$ cat src/rtl/uart_rx_axis.sv
// uart_rx_axis: 8N1 UART receiver to AXI-Stream with framing/overrun flags; define UART_RX_PARITY_EN for even parity
module uart_rx_axis #(
  parameter int CLK_FREQ   = 100000000,
  parameter int BAUD       = 1000000,
  parameter int DATA_WIDTH = 8
) (
  input  logic                  aclk,
  input  logic                  arst,
  input  logic                  rx,
  output logic [DATA_WIDTH-1:0] m_data_tdata,
  output logic                  m_data_tvalid,
  input  logic                  m_data_tready,
  output logic                  frame_err,
  output logic                  overrun
);
  localparam int CPB = CLK_FREQ / BAUD;
  localparam int CW  = $clog2(CPB);
  localparam int BW  = $clog2(DATA_WIDTH + 1);
  localparam logic [CW-1:0] HALF = CW'(CPB / 2 - 1);
  localparam logic [CW-1:0] FULL = CW'(CPB - 1);
  localparam logic [BW-1:0] LAST = BW'(DATA_WIDTH - 1);
`ifdef UART_RX_PARITY_EN
  typedef enum logic [2:0] {IDLE, START, DATA, PARITY, STOP, WAIT_IDLE} state_t;
  logic par_bad, par_n;
`else
  typedef enum logic [2:0] {IDLE, START, DATA, STOP, WAIT_IDLE} state_t;
`endif
  state_t state, state_n;
  logic rx_m, rx_s, tick, done, load, ferr_n;
  logic [CW-1:0] clk_cnt, clk_n;
  logic [BW-1:0] bit_cnt, bit_n;
  logic [DATA_WIDTH-1:0] shreg, sh_n;
  assign tick = clk_cnt == (state == START ? HALF : FULL);
  assign load = done & (~m_data_tvalid | m_data_tready);
  always_comb begin
    state_n = state;
    clk_n   = tick ? '0 : clk_cnt + 1'b1;
    bit_n   = bit_cnt;
    sh_n    = shreg;
    done    = 1'b0;
    ferr_n  = 1'b0;
`ifdef UART_RX_PARITY_EN
    par_n   = par_bad;
`endif
    unique case (state)
      IDLE: begin
        clk_n = '0;
        if (!rx_s) state_n = START;
      end
      START: if (tick) state_n = rx_s ? IDLE : DATA;
      DATA: if (tick) begin
        sh_n  = {rx_s, shreg[DATA_WIDTH-1:1]};
        bit_n = bit_cnt == LAST ? '0 : bit_cnt + 1'b1;
`ifdef UART_RX_PARITY_EN
        if (bit_cnt == LAST) state_n = PARITY;
`else
        if (bit_cnt == LAST) state_n = STOP;
`endif
      end
`ifdef UART_RX_PARITY_EN
      PARITY: if (tick) begin
        par_n   = ^shreg ^ rx_s;
        state_n = STOP;
      end
      STOP: if (tick) begin
        state_n = rx_s ? IDLE : WAIT_IDLE;
        done    = rx_s & ~par_bad;
        ferr_n  = ~rx_s | par_bad;
      end
`else
      STOP: if (tick) begin
        state_n = rx_s ? IDLE : WAIT_IDLE;
        done    = rx_s;
        ferr_n  = ~rx_s;
      end
`endif
      WAIT_IDLE: begin
        clk_n = '0;
        if (rx_s) state_n = IDLE;
      end
      default: state_n = IDLE;
    endcase
  end
  always_ff @(posedge aclk) begin
    if (arst) begin
      rx_m          <= 1'b1;
      rx_s          <= 1'b1;
      state         <= IDLE;
      clk_cnt       <= '0;
      bit_cnt       <= '0;
      shreg         <= '0;
      m_data_tdata  <= '0;
      m_data_tvalid <= 1'b0;
      frame_err     <= 1'b0;
      overrun       <= 1'b0;
`ifdef UART_RX_PARITY_EN
      par_bad       <= 1'b0;
`endif
    end else begin
      rx_m          <= rx;
      rx_s          <= rx_m;
      state         <= state_n;
      clk_cnt       <= clk_n;
      bit_cnt       <= bit_n;
      shreg         <= sh_n;
      frame_err     <= ferr_n;
      overrun       <= done & m_data_tvalid & ~m_data_tready;
      m_data_tvalid <= load | (m_data_tvalid & ~m_data_tready);
      if (load) m_data_tdata <= shreg;
`ifdef UART_RX_PARITY_EN
      par_bad       <= par_n;
`endif
    end
  end
endmodule

$ cat config.mk
export PLATFORM = ihp-sg13g2
export DESIGN_NAME = uart_rx_axis
export DESIGN_NICKNAME = d
export VERILOG_FILES = /design/src/rtl/uart_rx_axis.sv
export SDC_FILE = /design/constraint.sdc
export NUM_CORES = 1
export LEC_CHECK = 0
export ABC_AREA = 0
export BUFFER_PORTS_ARGS = -buffer_cell sg13g2_buf_2
export CORE_AREA = 22 22 94 97
export CTS_CLUSTER_SIZE = 8
export DETAILED_ROUTE_END_ITERATION = 6
export DIE_AREA = 0 0 116 119
export GPL_ROUTABILITY_DRIVEN = 0
export GPL_TIMING_DRIVEN = 0
export MAX_ROUTING_LAYER = Metal4
export PLACE_DENSITY = 0.93
export SETUP_SLACK_MARGIN = 0.4
export SYNTH_ARGS = -nofsm -noshare
export SYNTH_HDL_FRONTEND = slang
export SYNTH_SLANG_ARGS = --single-unit
$ cat constraint.sdc
create_clock -name aclk -period 3.5 [get_ports aclk]
set_clock_uncertainty 0.2 [all_clocks]
set_input_delay 0.7 -clock aclk [delete_from_list [all_inputs] [get_ports aclk]]
set_output_delay 0.7 -clock aclk [all_outputs]
set_load 0.005 [all_outputs]
**Word level (Yosys, flattened, before mapping)**

Cells that the tools add are included.

- Add/sub/neg operators: 2
- Bitwise operators: 11
- Multiplexer cells: 13
- Reductions and logical operators: 5
- Eq/ne operators: 12

Operator list:

| cell | number |
|---|---|
| 2-to-1 mux 3 bit | 7 |
| case mux 3 bit (5 select lines) | 1 |
| != test 2 bit, second input constant | 6 |
| adder 7 x 1 -> 7 bit, second input constant | 1 |
| == test 7 bit | 1 |
| 2-to-1 mux 7 bit | 1 |
| == test 3 x 2 -> 1 bit, second input constant | 2 |
| AND reduction 6 bit | 1 |
| inverter 1 bit | 5 |
| adder 4 x 1 -> 4 bit, second input constant | 1 |
| bitwise AND 1 bit | 4 |
| == test 4 x 3 -> 1 bit, second input constant | 1 |
| 2-to-1 mux 4 bit | 1 |
| OR reduction 4 bit | 1 |
| == test 3 x 1 -> 1 bit, second input constant | 1 |
| == test 3 bit, second input constant | 1 |
| zero test 3 bit | 1 |
| OR reduction 3 bit | 1 |
| 2-to-1 mux 1 bit | 2 |
| 2-to-1 mux 2 bit | 1 |
| OR 1 bit | 2 |
| AND reduction 2 bit | 1 |

- Register bits: 35
- Word-level logic and storage cells: 53
- Output and inout bits: 11
- Input bits: 4

**Logic depth before layout (Yosys ltp)**

Gate-level depths: netlist (run 1).

- Word-level depth: 7
- Mapped depth: 6

**Worst setup path before layout (run 1)**

No wires, ideal clock.

- Kind: in2reg
- From: input m_data_tready
- To: register m_data_tdata[0]
- Cell stages on the path: 4
- Required time: 3.174 ns
- Path buffers: 1
- Setup time: 0.126 ns
- Path slack: 1.989 ns
- Data arrival time: 1.185 ns
- Cell sequence: nand2b_1 dlygate4sd1_1 nand4_1 a21oi_1

- Cells in the longest elaborated chain, start to end: 2

Ends and longest elaborated chain:

| element | line | RTL |
|---|---|---|
| from (decl) | 12 | `input logic m_data_tready,` |
| OR 1 bit | 34 | `assign load = done & (~m_data_tvalid \| m_data_tready);` |
| bitwise AND 1 bit | 34 |  |
| to (signal assigned) | 109 | `if (load) m_data_tdata <= shreg;` |
| to (decl) | 10 | `output logic [DATA_WIDTH-1:0] m_data_tdata,` |

No other way between the ends.
A chain may end at the register's enable or synchronous reset.

**Worst setup path after layout (run 1)**

- From: register clk_cnt[1]
- To: register m_data_tdata[3]

- Cells in the longest elaborated chain, start to end: 4

Ends and longest elaborated chain:

| element | line | RTL |
|---|---|---|
| from (decl) | 30 | `logic [CW-1:0] clk_cnt, clk_n;` |
| from (signal assigned) | 103 | `clk_cnt <= clk_n;` |
| == test 7 bit | 33 | `assign tick = clk_cnt == (state == START ? HALF : FULL);` |
| 2-to-1 mux 1 bit | 71 | `STOP: if (tick) begin` |
| 2-to-1 mux 1 bit | 45 | `unique case (state)` |
| bitwise AND 1 bit | 34 |  |

No other way between the ends.

==> flow_results.xml, run 1 <==
<?xml version="1.0" encoding="UTF-8"?>
<metrics>
  <group name="clock_tree">
    <metric name="clock_input_transition_at_the_sequential_cells_of_the_worst_setup_and_hold_paths" unit="ns">0.04</metric>
    <metric name="tritoncts_num_sinks" unit="">35</metric>
    <metric name="post-cts-setup-buffers" unit="">0</metric>
    <metric name="tritoncts" unit="">done</metric>
    <metric name="cts-resized-gates" unit="">0</metric>
    <metric name="clk_root_buffer_cell" unit="">buf_4</metric>
    <metric name="clk_path_buf_depth" unit="">2</metric>
    <metric name="numCtsBuffers" unit="">9</metric>
    <metric name="worst_skew_late_latency" unit="ns">0.22</metric>
    <metric name="ctsHtreeMaxLevel" unit="">3</metric>
    <metric name="cts.hold.buffers_added" unit="">0</metric>
  </group>
  <group name="timing">
    <metric name="finalSetupViolCount" unit="">0</metric>
    <metric name="achievable-frequency" unit="MHz">568.9</metric>
    <metric name="timing_worst_slew_pin_value" unit="ns">0.2657</metric>
    <metric name="setup_total_negative_slack" unit="ns">0</metric>
    <metric name="setup_ws" unit="ns">1.742</metric>
    <metric name="finalCriticalPeriod" unit="ns">1.758</metric>
    <metric name="hold_viol_final" unit="">0</metric>
    <metric name="hold-worst-slack" unit="ns">0.08451</metric>
    <metric name="fin_crit_sh" unit="%">50.23</metric>
    <metric name="fanout_violations" unit="">0</metric>
    <metric name="worst_rel_slew_slack" unit="%">89.40</metric>
    <metric name="rsz0062_at_grt" unit="">no</metric>
    <metric name="maxSlewViolCount" unit="">0</metric>
  </group>
  <group name="layout">
    <metric name="n_antenna_cell" unit="">0</metric>
    <metric name="design_area" unit="um2">3730</metric>
    <metric name="final_cells" unit="">245</metric>
    <metric name="nNetsFinal" unit="">246</metric>
    <metric name="area.growth.synth_to_final" unit="%">19.60</metric>
    <metric name="drive_gt1_share" unit="%">13.88</metric>
    <metric name="layout.cells.most_common_list" unit="">dfrbpq_1 (35), tiehi (35), o21ai_1 (20)</metric>
  </group>
  <group name="synthesis">
    <metric name="yosysUniqueCellTypes" unit="">32</metric>
    <metric name="number_of_synthesized_register_bits" unit="">35</metric>
    <metric name="synthesis.instances" unit="">172</metric>
    <metric name="synth_area" unit="um2">3119</metric>
    <metric name="synth-warning-count" unit="">1</metric>
    <metric name="post-synth-top-area-cell" unit="">dfrbpq_1</metric>
    <metric name="synth.top_cells.by_area" unit="">dfrbpq_1 (55%), o21ai_1 (5.8%), a21oi_1 (5.5%), nand4_1 (3.8%), nand3_1 (3.8%)</metric>
    <metric name="synth_flop_cell" unit="">dfrbpq_1</metric>
    <metric name="post_synth.cell_area_avg" unit="um2">18.13</metric>
    <metric name="ys_seq_area_share" unit="%">54.97</metric>
    <metric name="synth_largest_type_area_fraction" unit="%">54.97</metric>
  </group>
  <group name="placement">
    <metric name="placement.setup.worst_slack" unit="ns">1.681</metric>
    <metric name="portBuffers" unit="">14</metric>
    <metric name="dp.cells" unit="">231</metric>
    <metric name="postPlaceCellArea" unit="um2">3573</metric>
    <metric name="dp_hpwl" unit="um">4151</metric>
  </group>
  <group name="global_route">
    <metric name="gr-usage-metal2" unit="%">17.15</metric>
    <metric name="grt_util_metal3" unit="%">7.812</metric>
    <metric name="gr-usage-all-layers" unit="%">8.264</metric>
    <metric name="grt_max_degree" unit="">9</metric>
    <metric name="grt_pass1_vias" unit="">1427</metric>
    <metric name="global_route.usage.metal4" unit="%">0</metric>
    <metric name="grt-ovfl-total" unit="">0</metric>
    <metric name="grt_pass1_wl" unit="um">8928</metric>
    <metric name="grt_antenna_before_repair" unit="">0</metric>
    <metric name="top_usage_layer" unit="">Metal2</metric>
  </group>
  <group name="worst_setup_path">
    <metric name="critPathArrivalTime" unit="ns">1.65</metric>
    <metric name="cp.buffers_inverters" unit="">4</metric>
    <metric name="critPathCaptureType" unit="">register</metric>
    <metric name="crit_type" unit="">reg -&gt; reg</metric>
    <metric name="cells_traversed_along_the_worst_timing_path" unit="">nand3b_1, or3_2, buf_4, buf_1, buf_8, buf_1, o21ai_1, a21oi_1</metric>
    <metric name="crit_path_start_kind" unit="">register</metric>
    <metric name="crit_path_frequent_cell" unit="">buf_1</metric>
    <metric name="data_required_time_at_the_worst_endpoint" unit="ns">3.39</metric>
    <metric name="cp_slowest_cell" unit="">dfrbpq_1</metric>
    <metric name="critPathMaxFanout" unit="">8</metric>
    <metric name="cpPeakStageDelay" unit="ns">0.24</metric>
    <metric name="delay_heaviest_family_cp" unit="">buffers and inverters</metric>
    <metric name="reg2reg_slack" unit="ns">1.74</metric>
  </group>
  <group name="pwr">
    <metric name="switching_power" unit="uW">103.2</metric>
    <metric name="design_internal_power" unit="uW">642.8</metric>
    <metric name="p_per_area" unit="nW/um2">200.0</metric>
    <metric name="power.static_leakage" unit="nW">105.8</metric>
    <metric name="clock_power_share" unit="%">25.3</metric>
    <metric name="max-vdd-ir-drop" unit="V">0.001750</metric>
    <metric name="power_switching_share" unit="%">13.83</metric>
    <metric name="comb_power_share" unit="%">2.0</metric>
    <metric name="portion_of_total_power_attributed_to_sequential_cells" unit="%">72.6</metric>
  </group>
  <group name="die">
    <metric name="placeableCoreArea" unit="um2">5137</metric>
    <metric name="pin_count" unit="">15</metric>
    <metric name="vertical_die_dimension" unit="um">119</metric>
    <metric name="row_count" unit="">19</metric>
    <metric name="initial_standard_cell_utilization_of_the_core" unit="%">60.72</metric>
    <metric name="fp.dieArea" unit="um2">13800</metric>
    <metric name="tapcell.inserted" unit="">0</metric>
    <metric name="dieWidth" unit="um">116</metric>
  </group>
  <group name="routing">
    <metric name="avgViaCountPerCell" unit="">6.106</metric>
    <metric name="drt_pre_antenna_iters" unit="">4</metric>
    <metric name="wirelength" unit="um">5575</metric>
    <metric name="first_iter_violations" unit="">142</metric>
    <metric name="postRouteAntennaNets" unit="">0</metric>
    <metric name="route.detailed.wl_per_inst" unit="um">22.76</metric>
    <metric name="detail_route.drc_violations" unit="">0</metric>
    <metric name="num_vias" unit="">1496</metric>
  </group>
  <group name="job">
    <metric name="max-cap-violations" unit="">0</metric>
  </group>
  <group name="run_status">
    <metric name="outcome" unit="">completed</metric>
  </group>
  <group name="min_path">
    <metric name="worst_hold_path_type" unit="">reg -&gt; reg</metric>
  </group>
</metrics>
## state kept, by name, summed over array words and instances (netlist names)
register / count
rx_m: 1
m_data_tdata: 8
frame_err: 1
overrun: 1
state: 3
shreg: 8
bit_cnt: 4
clk_cnt: 7
rx_s: 1
m_data_tvalid: 1
## cell type report
type / instances / area, um2
repair buffers: 25 / 206.8
tie cells: 35 / 254.0
clock inverters: 5 / 27.22
inverters: 5 / 27.22
flip-flops and latches: 35 / 1715
clock buffers: 9 / 130.6
multi-input cells: 120 / 1203
fillers: 236 / 1406
plain buffers: 11 / 166.9
## logic make-up (layout without fill, tap and decap cells)
group	count (synthesis)	in the layout	share of synthesized area, %
AO/OA/AOI/OAI	44	44	13.44
XOR/XNOR	6	6	2.792
buffers and inverters	16	55	6.225
flip-flops	35	35	54.97
multiplexers	2	2	1.163
other	1	35	0.2327
AND/OR/NAND/NOR	68	68	21.18
## layer usage
metal	vias to the layer above	share of wire [%]	wire, um
Metal2	671	54	3021
Metal3	71	40	2215
Metal5	-	0	0
Metal4	0	6.0	337
Metal1	754	-	-
## stage by stage
| step | power (mW) | util (%) |
|---|---|---|
| after floorplan | 0.5576 | - |
| after detailed placement | 0.5620 | 69.55 |
| after global placement | 0.5606 | 68.00 |
| final | 0.7460 | 72.62 |
| after CTS | 0.7507 | 72.62 |
| after global routing | 0.7691 | 72.62 |
## worst register-to-register path: cells and delay by family, from the launching register on
family / cells / stage delay [ns]
buffers and inverters: 4 / 0.56
flip-flops: 1 / 0.24
AO/OA/AOI/OAI: 2 / 0.22
AND/OR/NAND/NOR: 2 / 0.42
## synthesized netlist by cell type (4+ instances only)
cell      count
nand4_1      11
nand2_1       5
o21ai_1      20
inv_1         5
or2_1         5
nor2_1        7
nor3_1       11
nand3_1      13
a21oi_1      19
dfrbpq_1     35
xor2_1        4
## worst paths after layout
check / start / end / cells past startpoint
max: clk_cnt[1]$_SDFF_PP0_ / m_data_tdata[3]$_SDFFE_PP0P_ / 8
min: bit_cnt[3]$_SDFFE_PP0P_ / bit_cnt[3]$_SDFFE_PP0P_ / 2
max reg2reg: clk_cnt[1]$_SDFF_PP0_ / m_data_tdata[3]$_SDFFE_PP0P_ / 8
min reg2reg: bit_cnt[3]$_SDFFE_PP0P_ / bit_cnt[3]$_SDFFE_PP0P_ / 2
## power groups by stage
stage               combinational [mW]  clock (mW)  sequential, mW
finish                          0.0151       0.189           0.542
global route                    0.0168       0.211           0.541
CTS                             0.0141       0.195           0.541
detailed placement              0.0140           0           0.548
global placement                0.0127           0           0.548
floorplan                       0.0101           0           0.548
Power figures use the tool's default switching activity.
==> inputs of run 2 (changes only) <==
--- a/config.mk
+++ b/config.mk
@@ -7,14 +7,14 @@
 export LEC_CHECK = 0
 export ABC_AREA = 0
 export BUFFER_PORTS_ARGS = -buffer_cell sg13g2_buf_2
-export CORE_AREA = 22 22 94 97
+export CORE_AREA = 22 22 97 100
 export CTS_CLUSTER_SIZE = 8
 export DETAILED_ROUTE_END_ITERATION = 6
-export DIE_AREA = 0 0 116 119
+export DIE_AREA = 0 0 119 122
 export GPL_ROUTABILITY_DRIVEN = 0
 export GPL_TIMING_DRIVEN = 0
 export MAX_ROUTING_LAYER = Metal4
-export PLACE_DENSITY = 0.93
+export PLACE_DENSITY = 0.87
 export SETUP_SLACK_MARGIN = 0.4
 export SYNTH_ARGS = -nofsm -noshare
 export SYNTH_HDL_FRONTEND = slang
==> constraint.sdc (replaced) <==
create_clock -name aclk -period 1.75 [get_ports aclk]
set_clock_uncertainty 0.2 [all_clocks]
set_input_delay 0.35 -clock aclk [delete_from_list [all_inputs] [get_ports aclk]]
set_output_delay 0.35 -clock aclk [all_outputs]
set_load 0.005 [all_outputs]
==> run 2 against run 1 <==
- routed wire length is 4.4% higher
- cell count is 6.1% higher
- first-iteration DRC count is 1.4% higher
- total power is 100% higher
- global-route usage is 0.60 points lower
- worst hold slack better by 0.0042 ns
- critical path depth is 1 lower
- combinational power is 100% higher
- via count is 1.7% higher
- register-to-register slack worse by 1.4 ns
- clock power is 99% higher
- core utilization is 0.51 points lower
- critical endpoint is now m_data_tdata[7]$_SDFFE_PP0P_
- highest routed layer unchanged
==> flow_results.xml, run 2 (same netlist as run 1, synthesis figures left out) <==
<?xml version="1.0" encoding="UTF-8"?>
<metrics>
  <group name="routing">
    <metric name="detail_route.drc_violations" unit="">0</metric>
    <metric name="metal3WireLength" unit="um">2520</metric>
    <metric name="num_vias" unit="">1521</metric>
    <metric name="wirelength" unit="um">5818</metric>
    <metric name="route.detailed.wl_per_inst" unit="um">22.38</metric>
    <metric name="metal4_length" unit="um">244</metric>
    <metric name="first_iter_violations" unit="">144</metric>
    <metric name="detailed_routing_wirelength_on_metal2" unit="um">3052</metric>
    <metric name="avgViaCountPerCell" unit="">5.850</metric>
    <metric name="routed.top_layer" unit="">Metal4</metric>
    <metric name="drt_pre_antenna_iters" unit="">4</metric>
    <metric name="postRouteAntennaNets" unit="">0</metric>
  </group>
  <group name="worst_setup_path">
    <metric name="cells_traversed_along_the_worst_timing_path" unit="">nand3b_1, buf_2, nor3_2, buf_8, buf_16, nand4_1, a21oi_1</metric>
    <metric name="critPathMaxFanout" unit="">8</metric>
    <metric name="crit_type" unit="">reg -&gt; reg</metric>
    <metric name="critPathCaptureType" unit="">register</metric>
    <metric name="crit-reg2reg-launch" unit="">clk_cnt[4]$_SDFF_PP0_</metric>
    <metric name="cp.buffers_inverters" unit="">3</metric>
    <metric name="critPathArrivalTime" unit="ns">1.31</metric>
    <metric name="cpPeakStageDelay" unit="ns">0.19</metric>
    <metric name="crit_path_start_kind" unit="">register</metric>
    <metric name="cp_slowest_cell" unit="">dfrbpq_2</metric>
    <metric name="delay_heaviest_family_cp" unit="">simple AND/OR/NAND/NOR gates</metric>
    <metric name="worst_setup_path_startpoint" unit="">clk_cnt[4]$_SDFF_PP0_</metric>
    <metric name="data_required_time_at_the_worst_endpoint" unit="ns">1.63</metric>
  </group>
  <group name="clock_tree">
    <metric name="numCtsBuffers" unit="">9</metric>
    <metric name="ctsHtreeMaxLevel" unit="">3</metric>
    <metric name="clock_input_transition_at_the_sequential_cells_of_the_worst_setup_and_hold_paths" unit="ns">0.04</metric>
    <metric name="tritoncts" unit="">done</metric>
    <metric name="clk_path_buf_depth" unit="">2</metric>
    <metric name="tritoncts_num_sinks" unit="">35</metric>
    <metric name="worst_skew_late_latency" unit="ns">0.22</metric>
    <metric name="clk_root_buffer_cell" unit="">buf_4</metric>
  </group>
  <group name="layout">
    <metric name="top_regs" unit="">m_data_tdata: 8 flops, shreg: 8 flops, clk_cnt: 7 flops</metric>
    <metric name="n_antenna_cell" unit="">0</metric>
    <metric name="drive_gt1_share" unit="%">20.38</metric>
    <metric name="area.growth.synth_to_final" unit="%">30.89</metric>
    <metric name="layout.area.seq" unit="um2">1724</metric>
    <metric name="nNetsFinal" unit="">261</metric>
    <metric name="design_area" unit="um2">4082</metric>
    <metric name="multi_input_combinational_cell_area" unit="um2">1223</metric>
    <metric name="nFillCells" unit="">241</metric>
    <metric name="layout.cells.most_common_list" unit="">tiehi (35), dfrbpq_1 (30), o21ai_1 (20)</metric>
    <metric name="mostFrequentLayoutCell" unit="">tiehi</metric>
  </group>
  <group name="global_route">
    <metric name="grt_antenna_before_repair" unit="">0</metric>
    <metric name="gr-usage-all-layers" unit="%">7.664</metric>
    <metric name="grt_pass1_wl" unit="um">8647</metric>
    <metric name="grt_max_degree" unit="">9</metric>
    <metric name="grt-ovfl-total" unit="">0</metric>
    <metric name="grt_pass1_vias" unit="">1495</metric>
  </group>
  <group name="die">
    <metric name="placeableCoreArea" unit="um2">5661</metric>
    <metric name="pin_count" unit="">15</metric>
    <metric name="tapcell.inserted" unit="">0</metric>
    <metric name="row_count" unit="">20</metric>
    <metric name="vertical_die_dimension" unit="um">122</metric>
    <metric name="initial_standard_cell_utilization_of_the_core" unit="%">55.10</metric>
    <metric name="dieWidth" unit="um">119</metric>
    <metric name="fp.dieArea" unit="um2">14520</metric>
  </group>
  <group name="job">
    <metric name="max-cap-violations" unit="">0</metric>
  </group>
  <group name="timing">
    <metric name="finalCriticalPeriod" unit="ns">1.426</metric>
    <metric name="fin_crit_sh" unit="%">81.48</metric>
    <metric name="worst_rel_slew_slack" unit="%">91.44</metric>
    <metric name="rsz0062_at_grt" unit="">yes</metric>
    <metric name="hold-worst-slack" unit="ns">0.08868</metric>
    <metric name="setup_total_negative_slack" unit="ns">0</metric>
    <metric name="achievable-frequency" unit="MHz">701.3</metric>
    <metric name="finalSetupViolCount" unit="">0</metric>
    <metric name="fanout_violations" unit="">0</metric>
    <metric name="maxSlewViolCount" unit="">0</metric>
    <metric name="timing_worst_slew_pin_value" unit="ns">0.2148</metric>
    <metric name="hold_viol_final" unit="">0</metric>
  </group>
  <group name="placement">
    <metric name="postPlaceCellArea" unit="um2">3573</metric>
    <metric name="dp_hpwl" unit="um">3855</metric>
    <metric name="portBuffers" unit="">14</metric>
  </group>
  <group name="min_path">
    <metric name="worst_hold_path_type" unit="">reg -&gt; reg</metric>
    <metric name="hold_path_startpoint" unit="">rx_m$_SDFF_PP1_</metric>
  </group>
  <group name="pwr">
    <metric name="p_per_area" unit="nW/um2">365.5</metric>
    <metric name="comb_power_share" unit="%">2.1</metric>
    <metric name="design_internal_power" unit="mW">1.287</metric>
    <metric name="portion_of_total_power_attributed_to_sequential_cells" unit="%">72.7</metric>
    <metric name="switching_power" unit="uW">205.1</metric>
    <metric name="clock_power_share" unit="%">25.2</metric>
    <metric name="power.static_leakage" unit="nW">127.6</metric>
    <metric name="max-vdd-ir-drop" unit="V">0.002658</metric>
    <metric name="power_switching_share" unit="%">13.75</metric>
  </group>
  <group name="run_status">
    <metric name="outcome" unit="">completed</metric>
  </group>
</metrics>
run 2: cell count changes in the layout (fill, tap and decap cells not counted), sizes merged:
cell  delta
buf     +15
run 2: worst paths after layout:
kind	cells after the start	to	slack, ns
setup / recovery	7	m_data_tdata[7]$_SDFFE_PP0P_	0.32
hold / removal	1	rx_s$_SDFF_PP1_	0.09
setup reg to reg	7	m_data_tdata[7]$_SDFFE_PP0P_	0.32
hold reg to reg	1	rx_s$_SDFF_PP1_	0.09
run 2: final cells by class:
cell class                      count  share of cell area, %
Sequential cell                    35                  42.22
Multi-Input combinational cell    120                  29.96
Timing Repair Buffer               40                  12.18
Tie cell                           35                  6.222
Buffer                             11                  4.844
Clock buffer                        9                  3.200
Inverter                            5                 0.7111
Clock inverter                      5                 0.6667
run 2: timing repair:
action	CTS	global route
pin swaps	10	18
setup buffers	10	5
hold buffers	0	0
setup endpoints to repair	24	24
gates resized for setup	19	16
endpoints found under the hold margin	0	0
run 2: worst register-to-register path, stage by stage, from the launching register on:
cell	delay [ns]
dfrbpq_2	0.19
nand3b_1	0.15
buf_2	0.13
nor3_2	0.19
buf_8	0.13
buf_16	0.07
nand4_1	0.12
a21oi_1	0.11
run 2: stage by stage:
stage               std cells  setup WS (ns)  total power [mW]  util [%]
floorplan                 206         0.5309             1.115         -
global placement          220         0.3359             1.122     61.70
detailed placement        231        0.02385             1.124     63.11
CTS                       255         0.3911             1.500     68.30
global route              260         0.2889             1.535     72.12
finish                    260         0.3240             1.492     72.12
run 2: power by group through the flow:
stage,logic [mW],registers (mW),clock network [mW]
after floorplan,0.0202,1.10,0
after global placement,0.0259,1.10,0
after detailed placement,0.0281,1.10,0
after CTS,0.0287,1.08,0.387
after global routing,0.0355,1.08,0.416
final,0.0309,1.08,0.377
run 2: per-layer routing:
metal,up-vias,track usage [%]
Metal3,57,8.585
Metal4,0,0
Metal5,-,-
Metal2,682,14.06
Metal1,782,-
==> inputs of run 3 (changes only) <==
--- a/config.mk
+++ b/config.mk
@@ -7,14 +7,14 @@
 export LEC_CHECK = 0
 export ABC_AREA = 0
 export BUFFER_PORTS_ARGS = -buffer_cell sg13g2_buf_2
-export CORE_AREA = 22 22 97 100
+export CORE_AREA = 22 22 100 103
 export CTS_CLUSTER_SIZE = 8
 export DETAILED_ROUTE_END_ITERATION = 6
-export DIE_AREA = 0 0 119 122
+export DIE_AREA = 0 0 122 125
 export GPL_ROUTABILITY_DRIVEN = 0
 export GPL_TIMING_DRIVEN = 0
 export MAX_ROUTING_LAYER = Metal4
-export PLACE_DENSITY = 0.87
+export PLACE_DENSITY = 0.85
 export SETUP_SLACK_MARGIN = 0.4
 export SYNTH_ARGS = -nofsm -noshare
 export SYNTH_HDL_FRONTEND = slang
==> constraint.sdc (replaced) <==
create_clock -name aclk -period 1.2 [get_ports aclk]
set_clock_uncertainty 0.2 [all_clocks]
set_input_delay 0.24 -clock aclk [delete_from_list [all_inputs] [get_ports aclk]]
set_output_delay 0.24 -clock aclk [all_outputs]
set_load 0.005 [all_outputs]
==> run 3 against run 2 <==
- the flow now finishes with violations (hold timing, setup timing)
- total power rose by 50%
- global-route usage is 0.77 points higher
- sequential power grew 46%
- worst setup slack lost 0.57 ns
- fmax fell by 1.0%
- combinational power grew 72%
- via count rose by 15%
- non-clock buffer count grew 30
- first-iteration DRC count rose by 24%
- routed wire length grew 30%
- flip-flop and latch count unchanged
- critical path depth increased by 1
- critical path type unchanged
==> flow_results.xml, run 3 (same netlist as run 1, synthesis figures left out) <==
<?xml version="1.0" encoding="UTF-8"?>
<metrics>
  <group name="global_route">
    <metric name="grt_pass1_vias" unit="">1572</metric>
    <metric name="grt_max_degree" unit="">9</metric>
    <metric name="grt_antenna_before_repair" unit="">0</metric>
    <metric name="gr-usage-all-layers" unit="%">8.432</metric>
    <metric name="grt_pass1_wl" unit="um">10110</metric>
    <metric name="grt-ovfl-total" unit="">0</metric>
  </group>
  <group name="timing">
    <metric name="finalCriticalPeriod" unit="ns">1.441</metric>
    <metric name="hold_viol_final" unit="">1</metric>
    <metric name="setup_ws" unit="ns">-0.2410</metric>
    <metric name="fin_crit_sh" unit="%">120.1</metric>
    <metric name="hold-worst-slack" unit="ns">-0.01996</metric>
    <metric name="timing_worst_slew_pin_value" unit="ns">0.2017</metric>
    <metric name="finalSetupViolCount" unit="">32</metric>
    <metric name="rsz0062_at_grt" unit="">yes</metric>
    <metric name="fanout_violations" unit="">0</metric>
    <metric name="maxSlewViolCount" unit="">0</metric>
    <metric name="achievable-frequency" unit="MHz">694.0</metric>
    <metric name="worst_rel_slew_slack" unit="%">91.96</metric>
  </group>
  <group name="min_path">
    <metric name="worst_hold_path_type" unit="">in -&gt; reg</metric>
    <metric name="min_delay_path_depth" unit="">2</metric>
    <metric name="hold_path_startpoint" unit="">rx</metric>
    <metric name="min_to" unit="">rx_m$_SDFF_PP1_</metric>
  </group>
  <group name="die">
    <metric name="dieWidth" unit="um">122</metric>
    <metric name="initial_standard_cell_utilization_of_the_core" unit="%">50.53</metric>
    <metric name="fp.dieArea" unit="um2">15250</metric>
    <metric name="pin_count" unit="">15</metric>
    <metric name="placeableCoreArea" unit="um2">6173</metric>
    <metric name="row_count" unit="">21</metric>
    <metric name="tapcell.inserted" unit="">0</metric>
    <metric name="vertical_die_dimension" unit="um">125</metric>
  </group>
  <group name="worst_setup_path">
    <metric name="cp.depth" unit="">8</metric>
    <metric name="worstRegToRegCells" unit="">8</metric>
    <metric name="crit_type" unit="">reg -&gt; reg</metric>
    <metric name="data_required_time_at_the_worst_endpoint" unit="ns">1.10</metric>
    <metric name="cells_traversed_along_the_worst_timing_path" unit="">nand3b_1, buf_1, or3_2, buf_8, buf_16, buf_2, o21ai_1, a21oi_1</metric>
    <metric name="cpPeakStageDelay" unit="ns">0.19</metric>
    <metric name="critPathCaptureType" unit="">register</metric>
    <metric name="cp.buffers_inverters" unit="">4</metric>
    <metric name="crit_path_start_kind" unit="">register</metric>
    <metric name="reg2reg_slack" unit="ns">-0.24</metric>
    <metric name="cp_slowest_cell" unit="">dfrbpq_2</metric>
    <metric name="critPathMaxFanout" unit="">7</metric>
    <metric name="critPathArrivalTime" unit="ns">1.34</metric>
    <metric name="crit-reg2reg-launch" unit="">clk_cnt[4]$_SDFF_PP0_</metric>
    <metric name="r2r_end" unit="">shreg[6]$_SDFFE_PP0P_</metric>
    <metric name="delay_heaviest_family_cp" unit="">buffers and inverters</metric>
  </group>
  <group name="routing">
    <metric name="metal3WireLength" unit="um">2946</metric>
    <metric name="first_iter_violations" unit="">178</metric>
    <metric name="wirelength" unit="um">7537</metric>
    <metric name="num_vias" unit="">1751</metric>
    <metric name="drt_pre_antenna_iters" unit="">4</metric>
    <metric name="detailed_routing_wirelength_on_metal2" unit="um">3858</metric>
    <metric name="route.detailed.wl_per_inst" unit="um">25.81</metric>
    <metric name="avgViaCountPerCell" unit="">5.997</metric>
    <metric name="metal4_length" unit="um">732</metric>
    <metric name="detail_route.drc_violations" unit="">0</metric>
    <metric name="postRouteAntennaNets" unit="">0</metric>
  </group>
  <group name="clock_tree">
    <metric name="numCtsBuffers" unit="">9</metric>
    <metric name="ctsHtreeMaxLevel" unit="">3</metric>
    <metric name="tritoncts_num_sinks" unit="">35</metric>
    <metric name="worst_skew_late_latency" unit="ns">0.23</metric>
    <metric name="clk_path_buf_depth" unit="">2</metric>
    <metric name="tritoncts" unit="">done</metric>
    <metric name="clock_input_transition_at_the_sequential_cells_of_the_worst_setup_and_hold_paths" unit="ns">0.04</metric>
    <metric name="clk_root_buffer_cell" unit="">buf_4</metric>
  </group>
  <group name="pwr">
    <metric name="finalPower" unit="mW">2.239</metric>
    <metric name="clock_power_share" unit="%">27.0</metric>
    <metric name="power.static_leakage" unit="nW">147.1</metric>
    <metric name="design_internal_power" unit="mW">1.899</metric>
    <metric name="switching_power" unit="uW">340.1</metric>
    <metric name="comb_power_share" unit="%">2.4</metric>
    <metric name="p_per_area" unit="nW/um2">501.4</metric>
    <metric name="max-vdd-ir-drop" unit="V">0.006104</metric>
    <metric name="portion_of_total_power_attributed_to_sequential_cells" unit="%">70.6</metric>
    <metric name="power_switching_share" unit="%">15.19</metric>
  </group>
  <group name="layout">
    <metric name="top_regs" unit="">m_data_tdata: 8 flops, shreg: 8 flops, clk_cnt: 7 flops</metric>
    <metric name="n_antenna_cell" unit="">0</metric>
    <metric name="final_cells" unit="">292</metric>
    <metric name="nNetsFinal" unit="">291</metric>
    <metric name="drive_gt1_share" unit="%">27.05</metric>
    <metric name="mostFrequentLayoutCell" unit="">buf_1</metric>
    <metric name="nFillCells" unit="">235</metric>
    <metric name="layout.cells.most_common_list" unit="">buf_1 (41), tiehi (35), buf_2 (25)</metric>
    <metric name="area.growth.synth_to_final" unit="%">43.16</metric>
  </group>
  <group name="placement">
    <metric name="dp_hpwl" unit="um">3932</metric>
    <metric name="placement.setup.worst_slack" unit="ns">-0.4625</metric>
    <metric name="dp.cells" unit="">231</metric>
    <metric name="portBuffers" unit="">14</metric>
  </group>
  <group name="job">
    <metric name="max-cap-violations" unit="">0</metric>
  </group>
  <group name="run_status">
    <metric name="outcome" unit="">finished, violations left</metric>
    <metric name="failed_checks" unit="">hold timing, setup timing</metric>
  </group>
</metrics>
run 3: cell count changes in the layout (fill, tap and decap cells not counted), sizes merged:
cell / previous run / this run
buf: 58 / 90
run 3: area by class of cell:
class	instances	area (um2)	share of cell area [%]
Sequential cell	35	1736	38.89
Inverter	5	29.03	0.6501
Tie cell	35	254.0	5.689
Multi-Input combinational cell	120	1268	28.40
Clock inverter	5	27.22	0.6095
Clock buffer	11	145.2	3.251
Timing Repair Buffer	70	754.8	16.90
Buffer	11	250.4	5.607
run 3: worst max-delay path by stage:
stage / from / endpoint
final: clk_cnt[4]$_SDFF_PP0_ / shreg[6]$_SDFFE_PP0P_
after global routing: clk_cnt[4]$_SDFF_PP0_ / shreg[6]$_SDFFE_PP0P_
after CTS: clk_cnt[4]$_SDFF_PP0_ / m_data_tdata[6]$_SDFFE_PP0P_
after detailed placement: clk_cnt[4]$_SDFF_PP0_ / bit_cnt[0]$_SDFFE_PP0P_
after global placement: rx_s$_SDFF_PP1_ / m_data_tdata[4]$_SDFFE_PP0P_
after floorplan: clk_cnt[4]$_SDFF_PP0_ / bit_cnt[0]$_SDFFE_PP0P_
run 3: worst reg2reg max path: cells and delay by family, from the launching register on:
kind / cells / stage delay [ns]
AO/OA/AOI/OAI: 2 / 0.25
buffers and inverters: 4 / 0.37
flip-flops: 1 / 0.19
AND/OR/NAND/NOR: 2 / 0.30
run 3: what timing repair did:
item / 4_1_cts / 5_1_grt
pin swaps: 14 / 24
endpoints found under the setup margin: 44 / 44
endpoints found under the hold margin: 1 / 1
cloned: 0 / 0
gates resized for setup: 22 / 25
setup buffers: 24 / 21
run 3: metrics by stage:
| stage | instance area (um2) | setup TNS (ns) | hold slack [ns] | utilization, % |
|---|---|---|---|---|
| after floorplan | 3442 | 0 | 0.05616 | - |
| after global placement | 3569 | -1.448 | 0.06768 | 57.82 |
| after detailed placement | 3649 | -7.021 | 0.06662 | 59.11 |
| after CTS | 4151 | -2.603 | -0.02400 | 67.25 |
| after global routing | 4465 | -6.235 | -0.02731 | 72.34 |
| final | 4465 | -4.233 | -0.01996 | 72.34 |
run 3: routing by layer:
layer   GRT usage, %  vias up  share of wire [%]
Metal5             -        -                  0
Metal4        0.3708        0                9.7
Metal3         8.450      125                 39
Metal2         16.47      778                 51
Metal1             -      848                  -
run 3: power groups by stage:
stage	Combinational [mW]	Clock, mW	Sequential [mW]
finish	0.0530	0.605	1.58
global route	0.0604	0.656	1.58
CTS	0.0442	0.604	1.58
detailed placement	0.0414	0	1.60
global placement	0.0380	0	1.60
floorplan	0.0298	0	1.60
